[src/rtl/jump_ctrl_pkg.sv]
// Shared decode constants, instruction class enum and predictor constants
// for the branch/jump control unit.
package jump_ctrl_pkg;

    localparam logic [5:0] OP_SPECIAL = 6'b000000;
    localparam logic [5:0] OP_J       = 6'b000010;
    localparam logic [5:0] OP_JAL     = 6'b000011;
    localparam logic [5:0] OP_BEQ     = 6'b000100;
    localparam logic [5:0] OP_BNE     = 6'b000101;
    localparam logic [5:0] FN_JR      = 6'b001000;
    localparam logic [5:0] FN_JALR    = 6'b001001;

    // Weakly not-taken: a branch must be seen taken once before it is predicted taken.
    localparam logic [1:0] PHT_RESET = 2'b01;

    typedef enum logic [2:0] {
        CLS_NONE = 3'd0,
        CLS_BEQ  = 3'd1,
        CLS_BNE  = 3'd2,
        CLS_JREG = 3'd3,
        CLS_JIMM = 3'd4
    } br_class_e;

    // Classify an instruction from its opcode/funct fields.
    function automatic br_class_e decode_class(input logic [5:0] opcode,
                                               input logic [5:0] funct);
        br_class_e cls;
        cls = CLS_NONE;
        case (opcode)
            OP_BEQ:       cls = CLS_BEQ;
            OP_BNE:       cls = CLS_BNE;
            OP_J, OP_JAL: cls = CLS_JIMM;
            OP_SPECIAL: begin
                if (funct == FN_JR || funct == FN_JALR) begin
                    cls = CLS_JREG;
                end
            end
            default:      cls = CLS_NONE;
        endcase
        return cls;
    endfunction

endpackage

[src/rtl/jump_ctrl_pipe_pht.sv]
// Pattern history table: DEPTH two-bit saturating counters, one combinational
// read port returning the prediction bit, one clocked update port.
module pht_2bit
    import jump_ctrl_pkg::*;
#(
    parameter int DEPTH = 16,
    parameter int IDX_W = $clog2(DEPTH)
) (
    input  logic             clk,
    input  logic             rst_n,
    input  logic [IDX_W-1:0] rd_idx,
    output logic             rd_taken,
    input  logic             upd_en,
    input  logic [IDX_W-1:0] upd_idx,
    input  logic             upd_taken
);

    logic [DEPTH-1:0][1:0] ctr_q;
    logic [DEPTH-1:0][1:0] ctr_d;

    // Read returns the current (pre-update) counter, so a same-cycle
    // update is not visible to the reader.
    assign rd_taken = ctr_q[rd_idx][1];

    // Saturating update of the addressed counter, all others hold.
    always_comb begin
        ctr_d = ctr_q;
        if (upd_en) begin
            if (upd_taken) begin
                if (ctr_q[upd_idx] != 2'b11) begin
                    ctr_d[upd_idx] = ctr_q[upd_idx] + 2'b01;
                end
            end else begin
                if (ctr_q[upd_idx] != 2'b00) begin
                    ctr_d[upd_idx] = ctr_q[upd_idx] - 2'b01;
                end
            end
        end
    end

    // Counter storage with asynchronous return to weakly not-taken.
    always_ff @(posedge clk or negedge rst_n) begin
        if (!rst_n) begin
            for (int i = 0; i < DEPTH; i++) begin
                ctr_q[i] <= PHT_RESET;
            end
        end else begin
            ctr_q <= ctr_d;
        end
    end

endmodule

[src/rtl/jump_ctrl_pipe.sv]
// Branch/jump control for the 5-stage pipeline: jumps and predicted-taken
// branches redirect at ID, conditional branches resolve at EX, mispredicts
// redirect and flush IF/ID and ID/EX. Keeps saturating branch statistics.
module jump_ctrl_pipe
    import jump_ctrl_pkg::*;
#(
    parameter int ADDR_W    = 32,
    parameter int PHT_DEPTH = 16,
    parameter int CNT_W     = 16,
    parameter int PREDICT   = 1
) (
    input  logic              clk,
    input  logic              rst,
    input  logic              id_valid,
    input  logic [5:0]        id_opcode,
    input  logic [5:0]        id_funct,
    input  logic [ADDR_W-1:0] id_pc,
    input  logic [15:0]       id_imm,
    input  logic [25:0]       id_jaddr,
    input  logic [ADDR_W-1:0] id_rs_data,
    input  logic              stall,
    input  logic              ex_zero,
    output logic              redirect,
    output logic [ADDR_W-1:0] redirect_pc,
    output logic              flush_if,
    output logic              flush_id,
    output logic [CNT_W-1:0]  branch_cnt,
    output logic [CNT_W-1:0]  mispred_cnt
);

    localparam int IDX_W = $clog2(PHT_DEPTH);

    typedef struct packed {
        logic              valid;
        br_class_e         cls;
        logic              pred;
        logic [ADDR_W-1:0] br_tgt;
        logic [ADDR_W-1:0] seq;
        logic [IDX_W-1:0]  idx;
    } ex_reg_t;

    br_class_e         id_cls;
    logic [ADDR_W-1:0] seq;
    logic [ADDR_W-1:0] imm_off;
    logic [ADDR_W-1:0] br_tgt;
    logic [ADDR_W-1:0] j_tgt;
    logic [IDX_W-1:0]  pht_idx;
    logic              pht_taken;
    logic              id_is_br;
    logic              id_pred;

    ex_reg_t           ex_q;
    ex_reg_t           ex_d;
    logic              ex_resolve;
    logic              ex_taken;
    logic              ex_mispred;

    logic [CNT_W-1:0]  branch_cnt_q;
    logic [CNT_W-1:0]  branch_cnt_d;
    logic [CNT_W-1:0]  mispred_cnt_q;
    logic [CNT_W-1:0]  mispred_cnt_d;

    assign id_cls  = id_valid ? decode_class(id_opcode, id_funct) : CLS_NONE;
    assign seq     = id_pc + ADDR_W'(4);
    assign imm_off = {{(ADDR_W-18){id_imm[15]}}, id_imm, 2'b00};
    assign br_tgt  = seq + imm_off;
    assign pht_idx = id_pc[IDX_W+1:2];

    // Jump target keeps the PC region bits above the 28-bit jump window.
    generate
        if (ADDR_W > 28) begin : g_jtgt_region
            assign j_tgt = {seq[ADDR_W-1:28], id_jaddr, 2'b00};
        end else begin : g_jtgt_flat
            assign j_tgt = {id_jaddr, 2'b00};
        end
    endgenerate

    assign id_is_br = (id_cls == CLS_BEQ) || (id_cls == CLS_BNE);
    assign id_pred  = (PREDICT != 0) && id_is_br && pht_taken;

    assign ex_resolve = ex_q.valid && ((ex_q.cls == CLS_BEQ) || (ex_q.cls == CLS_BNE));
    assign ex_taken   = (ex_q.cls == CLS_BEQ) ? ex_zero : ~ex_zero;
    assign ex_mispred = ex_resolve && (ex_taken != ex_q.pred);

    pht_2bit #(
        .DEPTH (PHT_DEPTH),
        .IDX_W (IDX_W)
    ) u_pht (
        .clk       (clk),
        .rst_n     (rst),
        .rd_idx    (pht_idx),
        .rd_taken  (pht_taken),
        .upd_en    ((PREDICT != 0) && ex_resolve),
        .upd_idx   (ex_q.idx),
        .upd_taken (ex_taken)
    );

    // Redirect/flush selection: EX mispredict wins over any ID redirect;
    // everything is held low while reset is asserted.
    always_comb begin
        redirect    = 1'b0;
        redirect_pc = '0;
        flush_if    = 1'b0;
        flush_id    = 1'b0;
        if (rst) begin
            if (ex_mispred) begin
                redirect    = 1'b1;
                redirect_pc = ex_taken ? ex_q.br_tgt : ex_q.seq;
                flush_if    = 1'b1;
                flush_id    = 1'b1;
            end else if (!stall) begin
                if (id_cls == CLS_JIMM) begin
                    redirect    = 1'b1;
                    redirect_pc = j_tgt;
                    flush_if    = 1'b1;
                end else if (id_cls == CLS_JREG) begin
                    redirect    = 1'b1;
                    redirect_pc = id_rs_data;
                    flush_if    = 1'b1;
                end else if (id_pred) begin
                    redirect    = 1'b1;
                    redirect_pc = br_tgt;
                    flush_if    = 1'b1;
                end
            end
        end
    end

    // Next EX contents: a bubble on stall or when the ID instruction is squashed.
    always_comb begin
        ex_d        = '0;
        ex_d.cls    = CLS_NONE;
        if (!stall && !ex_mispred) begin
            ex_d.valid  = id_valid;
            ex_d.cls    = id_cls;
            ex_d.pred   = id_pred;
            ex_d.br_tgt = br_tgt;
            ex_d.seq    = seq;
            ex_d.idx    = pht_idx;
        end
    end

    // Saturating statistics.
    always_comb begin
        branch_cnt_d  = branch_cnt_q;
        mispred_cnt_d = mispred_cnt_q;
        if (ex_resolve && !(&branch_cnt_q)) begin
            branch_cnt_d = branch_cnt_q + 1'b1;
        end
        if (ex_mispred && !(&mispred_cnt_q)) begin
            mispred_cnt_d = mispred_cnt_q + 1'b1;
        end
    end

    // Pipeline register and statistics, cleared asynchronously.
    always_ff @(posedge clk or negedge rst) begin
        if (!rst) begin
            ex_q          <= '0;
            branch_cnt_q  <= '0;
            mispred_cnt_q <= '0;
        end else begin
            ex_q          <= ex_d;
            branch_cnt_q  <= branch_cnt_d;
            mispred_cnt_q <= mispred_cnt_d;
        end
    end

    assign branch_cnt  = branch_cnt_q;
    assign mispred_cnt = mispred_cnt_q;

endmodule
[config.mk]
export PLATFORM = asap7
export DESIGN_NAME = jump_ctrl_pipe
export DESIGN_NICKNAME = d
export VERILOG_FILES = /design/src/rtl/jump_ctrl_pkg.sv /design/src/rtl/jump_ctrl_pipe_pht.sv /design/src/rtl/jump_ctrl_pipe.sv
export SDC_FILE = /design/constraint.sdc
export NUM_CORES = 1
export LEC_CHECK = 0
export ABC_AREA = 1
export BUFFER_PORTS_ARGS = -buffer_cell BUFx2_ASAP7_75t_R
export CAP_MARGIN = 20
export CORE_ASPECT_RATIO = 1.5
export CORE_MARGIN = 0.5
export CORE_UTILIZATION = 25
export CORNER = BC
export DETAILED_ROUTE_END_ITERATION = 16
export SYNTH_ARGS = -nofsm -noshare
export SYNTH_HDL_FRONTEND = slang
export SYNTH_SLANG_ARGS = --single-unit
[constraint.sdc]
# times in ps, capacitances in fF
create_clock -name clk -period 770 [get_ports clk]
set_input_delay 77 -clock clk [delete_from_list [all_inputs] [get_ports clk]]
set_output_delay 77 -clock clk [all_outputs]
set_load 2 [all_outputs]
==> results.md, run 1 <==
- Run status: complete, no violations
- Worst setup SP type: register
- CTS Buf Count: 17
- Required time worst endpoint: 693 ps
- M3 usage: 17.9%
- Non-Filler Instances: 2034
- DR WL/cell: 2.32 um
- Clock Latency Late Sink: 62 ps
- Setup Fix Bufs, Post-CTS: 0
- # IOs: 190
- Chip Height: 33.8 um
- Maximum VDD drop: 2.42 mV
- 1st-pass router iterations: 4
- Port buffer count: 188
- Netlist Area Pre-Place: 179 um^2
- CORE AREA: 713 um^2
- Slew @ Worst Pin: 218 ps
- Unrepaired setup endpoints after global routing: false
- Post-synthesis cell type count: 40
- Most frequent cell after synthesis: NOR2x1
- Effective utilization at floorplan: 25.1%
- Routed wl M4: 330 um
- CP max FO: 46
- N_diodes: 0
- Fin. Hold Viols: 0
- Seq/Total Area, Yosys: 28.6%
- Fill cell count: 3343
- Top Usage Layer GRT: M3
- Clock Pin Slew Worst Setup and Hold Paths: 10 ps
- Max Clock Freq: 1890 MHz
- CP Capture Type: primary output
- M2 usage: 13.4%
- Fin Setup TNS: 0 ps
- Yosys Warn Count: 1
- Cell accounting for the most synthesized area: DFFASRHQNx1
- Synth Flop Type: DFFASRHQNx1
- Ys async rst share: 100%
- Endpoints failing setup: 0
- DR vias: 13300
- Static Leak: 116 nW
- Mean number of vias per cell: 6.52
- CTS tree: done
- Post-route ant nets: 0
- DRC: 0
- Global placer's final weighted congestion: 0.574
- Post-CTS sizing: 0
- # Max-Cap Violations: 0
- P&R area growth vs syn: 17.4%
- Grt ovf: 0
- Final Slew Violations: 0
- FF+latch count, synth: 135
- Final net count: 1903
- Max_slew headroom: 31.9%
- Post-Synthesis Cells: 1482
- Post-synth top area share: 28.6%
- Post-DP HPWL: 3950 um
- Layout Skew: 6.20 ps
- CTS H-tree depth: 4
- M4 Usage GRT: 2.15%
- Final period util: 68.5%
- Overall Power: 788 uW
- Total track usage: 7.43%
- Avg Inst Size Synth: 0.121 um^2
- Final WL: 4720 um
- Die area: 772 um^2
- Die X-Extent: 22.9 um
- Placed cells: 2002
- Row cnt: 121
- Pwr/cell area: 3750 nW/um^2
- Clock Tree Root: BUFx8
- Vias in the first global route: 12900
- M2 wire length: 1500 um
- Share of layout cells above drive strength 1: 27.3%
- First-pass GRT wire length: 7070 um
- Final min period: 528 ps
- Largest net degree at the start of global routing: 91
- Post-synth top cells: 224 x NOR2x1, 212 x INVx1, 167 x NAND2x1
- DRT iter0 DRCs: 175
- Clock sinks: 135
- M3 wire len: 2730 um
- Worst path arrival time: 451 ps
- Worst hold-check path type: input pin to register
- Hold-fix buffers, CTS: 0
- Top post-synthesis cells by area: DFFASRHQNx1 29%, NOR2x1 11%, NAND2x1 8.2%
- Worst setup path class: register to primary output
- Bufs on Longest Clock Path: 2
==> critical path, stage by stage (launching register included) <==
cell and delay, ps:
DFFASRHQNx1 42, INVx1 8, AND3x1 23, NOR2x1 10
NOR2x1 8, BUFx3 35, INVx1 18, AO21x1 20
AO21x1 29, INVx1 16, NOR2x1 34, BUFx3 44
AND2x2 32, AO32x1 22, OA21x2 18, BUFx2 17
==> worst paths after layout <==
check                               start  depth (start not counted)         endpoint  slack (ps)
setup / recovery                 ex_q[69]                         15   redirect_pc[1]         242
hold / removal                   id_pc[0]                          2          ex_q[4]          33
setup reg to reg                 ex_q[69]                         13         ex_q[31]         325
hold reg to reg            branch_cnt[14]                          1   branch_cnt[14]          40
max in group asynchronous             rst                          2    branch_cnt[4]         593
min in group asynchronous             rst                          1  u_pht.ctr_q[27]          37
==> routing by layer <==
| layer | part of all wire, % | up-vias |
|---|---|---|
| M2 | 32 | 7349 |
| M6 | 0 | 2 |
| M4 | 7.0 | 148 |
| M7 | 0.042 | - |
| M1 | - | 5187 |
| M5 | 3.3 | 2 |
| M3 | 58 | 564 |
==> placed cells by master (no fill, tap or decap), drive strengths merged, types with 3 or more instances in the layout <==
| cell type | n |
|---|---|
| NOR3 | 14 |
| XOR2 | 62 |
| AO221 | 8 |
| INV | 224 |
| OA21 | 37 |
| NAND3 | 30 |
| AO21 | 115 |
| AND2 | 94 |
| NOR2 | 243 |
| OR4 | 6 |
| OA22 | 3 |
| AND5 | 4 |
| MAJ | 3 |
| NAND2 | 190 |
| AOI21 | 87 |
| DFFASRHQN | 135 |
| AND4 | 4 |
| BUF | 219 |
| OAI21 | 87 |
| AO22 | 31 |
| TIEHI | 135 |
| AND3 | 36 |
| XNOR2 | 14 |
==> registers in the layout, summed over array words and instances (netlist names) <==
signal	cells
branch_cnt	16
ex_q	71
mispred_cnt	16
u_pht.ctr_q	32
==> metrics by stage <==
step / util [%] / setup WS, ps / hold WS (ps) / instance area, um^2
after detailed placement: 28.4 / 256 / 40.4 / 203
after global routing: 29.5 / 212 / 31.6 / 210
after global placement: 28.4 / 257 / 38.5 / 202
final: 29.5 / 242 / 33.2 / 210
after CTS: 29.5 / 221 / 31.6 / 210
after floorplan: - / 351 / 37.2 / 185
==> where the power goes <==
| group | internal [mW] | total (mW) | leakage (nW) | switching [mW] |
|---|---|---|---|---|
| Sequential | 0.186 | 0.192 | 14.4 | 0.00609 |
| Clock | 0.250 | 0.380 | 7.07 | 0.131 |
| Combinational | 0.0828 | 0.216 | 95.1 | 0.133 |
| Total | 0.519 | 0.788 | 116 | 0.269 |
==> area by class of cell <==
cell class                      instances  area (um^2)  area share (%)
Tie cell                              135         5.90            2.81
Inverter                              217         9.56            4.55
Timing Repair Buffer                  195         14.6            6.95
Multi-Input combinational cell       1078          114            54.4
Tap cell                              242         7.06            3.36
Sequential cell                       135         51.2            24.3
Clock buffer                           24         6.60            3.14
Clock inverter                          8        0.904           0.430
==> logic make-up after synthesis <==
| kind of cell | count (synthesis) | synth area share (%) |
|---|---|---|
| AND/OR/NAND/NOR | 625 | 34.1 |
| AO/OA/AOI/OAI | 373 | 22.6 |
| buffers and inverters | 268 | 7.54 |
| flip-flops | 135 | 28.6 |
| XOR/XNOR | 76 | 6.84 |
| adder cells (fa/ha/maj) | 4 | 0.334 |
| other | 1 | 0.0244 |
Power figures use the tool's default switching activity.
==> run 2, diff against run 1 <==
==> constraint.sdc (replaced) <==
# times in ps, capacitances in fF
create_clock -name clk -period 530 [get_ports clk]
set_input_delay 53 -clock clk [delete_from_list [all_inputs] [get_ports clk]]
set_output_delay 53 -clock clk [all_outputs]
set_load 2 [all_outputs]
==> run 2 against run 1 <==
First-iteration DRC count increased by 8.6%. Cell count increased by 0.20%. Wire length decreased by 0.83%. Clock power increased by 43%. Global-route usage about the same. Design area about the same. Via count decreased by 0.38%. Die area unchanged. Combinational power increased by 45%. Sequential share of layout area about the same. Sequential power increased by 45%. Flip-flop and latch count unchanged. Critical path type unchanged. Critical endpoint is now redirect_pc[31].
==> results.md, run 2 (synthesis results as in run 1) <==
- Max Clock Freq: 2120 MHz
- Static Leak: 116 nW (-0.11%)
- Total track usage: 7.41% (-0.017 points)
- Setup Fix Bufs, Post-CTS: 0 (unchanged)
- Chip Height: 33.8 um (unchanged)
- Post-CTS sizing: 0 (unchanged)
- Fin Setup TNS: 0 ps (unchanged)
- Max_slew headroom: 44.0% (+12 points)
- Endpoints failing setup: 0 (unchanged)
- Top delay family on crit path: simple AND/OR/NAND/NOR gates
- Global placer's final weighted congestion: 0.574 (about the same)
- Worst setup SP type: register
- N_diodes: 0 (unchanged)
- Layout Skew: 4.80 ps (-1.40 ps)
- Share of layout cells above drive strength 1: 27.4% (+0.16 points)
- Port buffer count: 188 (unchanged)
- Effective utilization at floorplan: 25.1% (unchanged)
- Fin. Hold Viols: 0 (unchanged)
- P&R area growth vs syn: 17.3% (about the same)
- Final WS setup: 57.8 ps (-184 ps)
- Largest net degree at the start of global routing: 62 (-32%)
- Final WL: 4680 um (-0.83%)
- Worst setup path class: register to primary output
- Post-route ant nets: 0 (unchanged)
- Row cnt: 121 (unchanged)
- Grt ovf: 0 (unchanged)
- CP Capture Type: primary output
- Clock Latency Late Sink: 60 ps (about the same)
- DRC: 0 (unchanged)
- Bufs on Longest Clock Path: 2 (unchanged)
- Most common cell after layout, fill and taps aside: NOR2x1
- Clock Tree Root: BUFx8
- Place WS: 69.6 ps (-187 ps)
- Unrepaired setup endpoints after global routing: false
- Fill cell count: 3411 (+2.0%)
- Biggest register: ex_q
- Final period util: 89.1%
- Required time worst endpoint: 477 ps (-216 ps)
- Worst path max stage delay: 52 ps (+8 ps)
- DRT iter0 DRCs: 190 (+8.6%)
- Final min period: 472 ps
- Run status: complete, no violations
- Buffers and inverters on the worst path: 4 (-2)
- Critical path, cell by cell: INVx1 -> AND3x1 -> AND2x2 -> NOR2x1 -> INVx1 -> AO21x1 -> AO21x1 -> AND2x2 -> INVx1 -> AO21x1 -> OAI21x1 -> BUFx2
- Slew @ Worst Pin: 179 ps (-38.6 ps)
- Die area: 772 um^2 (unchanged)
- Maximum VDD drop: 3.61 mV (+49%)
- Largest regs: ex_q (71), u_pht.ctr_q (32)
- Vias in the first global route: 12800 (-1.3%)
- Commonest cells after routing, fill and taps aside: 224 x NOR2x1, 212 x INVx1, 189 x BUFx2
- Mean number of vias per cell: 6.48 (-0.57%)
- Largest register FFs: 71 (unchanged)
- Post-DP HPWL: 3970 um (+0.44%)
- Final net count: 1908 (+0.26%)
- CTS Buf Count: 17 (unchanged)
- 1st-pass router iterations: 4 (unchanged)
- First-pass GRT wire length: 7080 um (about the same)
- CTS tree: done
- Non-Filler Instances: 2038 (+0.20%)
- Overall Power: 1.14 mW (+44%)
- Clock Pin Slew Worst Setup and Hold Paths: 11 ps (+2 ps)
- CTS H-tree depth: 4 (unchanged)
- Number of cells on the critical path: 12 (-3)
- # Max-Cap Violations: 0 (unchanged)
- Slowest stage cell, crit path: INVx1
- CORE AREA: 713 um^2 (unchanged)
- Pwr/cell area: 5410 nW/um^2 (+44%)
- Clock sinks: 135 (unchanged)
- Hold-fix buffers, CTS: 1 (+1)
- # IOs: 190 (unchanged)
- Final Slew Violations: 0 (unchanged)
- CP max FO: 20 (-57%)
- DR WL/cell: 2.30 um (-1.0%)
- DR vias: 13200 (-0.38%)
- Worst hold-check path type: input pin to async pin
- Placed cells: 2006 (+0.20%)
- Worst path arrival time: 419 ps (-32 ps)
- Worst reg2reg path depth: 11 (-2)
- Die X-Extent: 22.9 um (unchanged)
-- run 2: cell types whose count changed in the layout (fill, tap and decap cells not counted) --
cell | previous run | this run
BUFx3 | 5 | 11
BUFx6f | 2 | 0
INVx5 | 2 | 4
BUFx10 | 0 | 1
BUFx12f | 1 | 0
BUFx2 | 188 | 189
BUFx8 | 4 | 3
CKINVDCx5p33 | 1 | 0
INVx3 | 4 | 3
-- run 2: routing by layer --
metal	routed length (um)	share of wire [%]	global-route usage, %
M2	1500	32	13.8
M3	2690	58	17.7
M4	316	6.8	1.80
M5	168	3.6	2.17
M6	0	0	0
M7	0	0	0
-- run 2: final timing paths --
path	from	slack, ps	to
min in group clk	id_pc[1]	10	ex_q[5]
hold reg to reg	branch_cnt[15]	39	branch_cnt[14]
hold / removal	rst	10	ex_q[45]
max in group asynchronous	rst	379	u_pht.ctr_q[20]
setup reg to reg	ex_q[69]	148	ex_q[31]
setup / recovery	ex_q[69]	58	redirect_pc[31]
-- run 2: through the flow --
step | hold WS (ps) | util, % | area (um^2)
finish | 9.51 | 29.5 | 210
global route | 8.05 | 29.5 | 210
CTS | 8.06 | 29.5 | 210
detailed placement | 39.3 | 28.5 | 203
global placement | 38.6 | 28.4 | 203
floorplan | 27.2 | - | 185
-- run 2: area by class of cell --
type	count	area, um^2	share of cell area [%]
Multi-Input combinational cell	1078	114	54.5
Timing Repair Buffer	200	14.9	7.08
Tie cell	135	5.90	2.81
Inverter	217	9.56	4.55
Clock inverter	8	0.714	0.340
Clock buffer	23	6.43	3.06
Sequential cell	135	51.2	24.4
Tap cell	242	7.06	3.36
-- run 2: power breakdown --
group | internal [mW] | switching, mW | total, mW
Combinational | 0.120 | 0.193 | 0.313
Clock | 0.354 | 0.190 | 0.544
Sequential | 0.270 | 0.00883 | 0.279
Total | 0.744 | 0.391 | 1.14
-- run 2: worst reg2reg max path, delay by kind of cell, from the launching register on --
kind	cells	stage delay (ps)
AOI/OAI and AO/OA	2	50
buffers and inverters	4	127
DFF	1	42
and+or+nand+nor	5	153
==> run 3, diff against run 2 <==
--- a/config.mk
+++ b/config.mk
@@ -13,6 +13,7 @@
 export CORE_UTILIZATION = 25
 export CORNER = BC
 export DETAILED_ROUTE_END_ITERATION = 16
+export RECOVER_POWER = 100
 export SYNTH_ARGS = -nofsm -noshare
 export SYNTH_HDL_FRONTEND = slang
 export SYNTH_SLANG_ARGS = --single-unit
==> run 3 against run 2 <==
Hold slack better by 0.21 ps. Flip-flop and latch count did not move. Non-clock buffer count stayed put. Largest power group unchanged. Setup slack better by 0.83 ps. Critical path type unchanged. Sequential share of layout area about the same. Largest cell class unchanged. Clock skew hardly changed. First-iteration DRC count is 0.53% higher. Total power about the same. Global-route usage unchanged. Cell count unchanged. Highest routed layer unchanged.
==> results.md, run 3 (synthesis results as in run 1) <==
- Required time worst endpoint: 477 ps (about the same)
- Placed cells: 2006 (unchanged)
- Post-CTS sizing: 0 (unchanged)
- Overall Power: 1.14 mW (about the same)
- Final Slew Violations: 0 (unchanged)
- Internal power: 745 uW (about the same)
- Effective utilization at floorplan: 25.1% (unchanged)
- Non-Filler Instances: 2038 (unchanged)
- Largest regs: ex_q (71), u_pht.ctr_q (32)
- Slew @ Worst Pin: 241 ps (+61.2 ps)
- Port buffer count: 188 (unchanged)
- Clock Tree Root: BUFx8
- DRC: 0 (unchanged)
- First-pass GRT wire length: 7080 um (unchanged)
- Vias in the first global route: 12800 (unchanged)
- Worst path arrival time: 418 ps (about the same)
- Combinational Power Share: 27.6% (about the same)
- Final hold slack: 9.72 ps (+0.210 ps)
- Layout Skew: 4.81 ps (+0.00598 ps)
- Multi-input gate area: 114 um^2 (unchanged)
- Maximum VDD drop: 3.62 mV (about the same)
- Clock sinks: 135 (unchanged)
- Final period util: 88.9% (-0.16 points)
- Die X-Extent: 22.9 um (unchanged)
- Largest register FFs: 71 (unchanged)
- Max Clock Freq: 2120 MHz (+0.18%)
- Global placer's final weighted congestion: 0.574 (unchanged)
- Pwr/cell area: 5410 nW/um^2 (+0.16%)
- Sequential Power Share: 24.5% (about the same)
- Chip Height: 33.8 um (unchanged)
- Clock Latency Late Sink: 60 ps (about the same)
- CTS tree: done
- NetSw: 392 uW (+0.15%)
- CTS H-tree depth: 4 (unchanged)
- Fin. Hold Viols: 0 (unchanged)
- DR WL/cell: 2.30 um (+0.11%)
- P&R area growth vs syn: 17.2%
- Run status: complete, no violations
- Share of layout cells above drive strength 1: 27.4% (unchanged)
- Final WS setup: 58.7 ps (+0.827 ps)
- Row cnt: 121 (unchanged)
- Switching Fraction: 34.5% (about the same)
- CP max FO: 20 (unchanged)
- Worst setup SP type: register
- Flop-to-flop setup slack: 139 ps (-9 ps)
- DRT iter0 DRCs: 191 (+0.53%)
- Most common cell after layout, fill and taps aside: NOR2x1
- 1st-pass router iterations: 4 (unchanged)
- Unrepaired setup endpoints after global routing: false
- Commonest cells after routing, fill and taps aside: 224 x NOR2x1, 212 x INVx1, 196 x BUFx2
- N_diodes: 0 (unchanged)
- Core Util, Final: 29.5% (-0.031 points)
- Die area: 772 um^2 (unchanged)
- Mean number of vias per cell: 6.50 (+0.36%)
- Post-DP HPWL: 3970 um (unchanged)
- Endpoints failing setup: 0 (unchanged)
- # IOs: 190 (unchanged)
- Register area: 51.2 um^2 (unchanged)
- Static Leak: 116 nW (-0.31%)
- Placed Area: 203 um^2 (unchanged)
- Total track usage: 7.41% (unchanged)
- Fin Setup TNS: 0 ps (unchanged)
- CTS Buf Count: 17 (unchanged)
- Design area: 210 um^2 (-0.10%)
- Clk pwr share: 47.9% (about the same)
- Worst hold-check path type: input pin to register
- Fill cell count: 3417 (+0.18%)
- Final net count: 1908 (unchanged)
- Worst setup path class: register to primary output
- Biggest register: ex_q
- Place WS: 69.6 ps (unchanged)
- Final min period: 471 ps (-0.827 ps)
- Bufs on Longest Clock Path: 2 (unchanged)
- Clock Pin Slew Worst Setup and Hold Paths: 11 ps (about the same)
- DR vias: 13200 (+0.36%)
- Post-route ant nets: 0 (unchanged)
- Max_slew headroom: 24.8% (-19 points)
- Final WL: 4680 um (+0.11%)
- CORE AREA: 713 um^2 (unchanged)
- CP Capture Type: primary output
- Grt ovf: 0 (unchanged)
- Largest net degree at the start of global routing: 62 (unchanged)
- # Max-Cap Violations: 0 (unchanged)
[run 3: per-layer routing]
metal | wire [um] | GRT usage (%)
M2 | 1510 | 13.8
M7 | 0 | 0
M3 | 2700 | 17.7
M4 | 313 | 1.80
M5 | 167 | 2.17
M6 | 0 | 0
[run 3: worst paths after layout]
| kind | cells past startpoint | endpoint | startpoint |
|---|---|---|---|
| worst max-delay path | 12 | redirect_pc[31] | ex_q[69] |
| worst min-delay path | 2 | ex_q[5] | id_pc[1] |
| worst max register to register | 11 | ex_q[25] | ex_q[69] |
| worst min register to register | 1 | branch_cnt[14] | branch_cnt[15] |
| max in group asynchronous | 3 | u_pht.ctr_q[20] | rst |
| min in group asynchronous | 2 | ex_q[45] | rst |
[run 3: final cells by class]
class / count / area share (%)
multi-input combinational: 1078 / 54.5
sequential: 135 / 24.4
timing repair buffer: 200 / 6.98
inverter: 217 / 4.56
tap: 242 / 3.36
clock buffer: 23 / 3.06
tie: 135 / 2.81
clock inverter: 8 / 0.340
[run 3: power groups by stage]
stage	combinational, mW	sequential, mW	clock (mW)
6_report	0.313	0.279	0.544
5_1_grt	0.329	0.280	0.563
4_1_cts	0.315	0.279	0.551
3_5_place_dp	0.315	0.284	0
3_3_place_gp	0.312	0.284	0
2_1_floorplan	0.250	0.282	0
[run 3: timing repair]
item                                   CTS  global route
setup buffers                            0             0
endpoints found under the hold margin   11             0
hold buffers                             1             0
[run 3: critical path: stages (launching register included)]
cell and delay (ps):
DFFASRHQNx1 42, INVx1 8, AND3x1 23, AND2x2 17, NOR2x1 42, INVx1 22, AO21x1 15, AO21x1 26
AND2x2 42, INVx1 52, AO21x1 28, OAI21x1 13, BUFx2 18
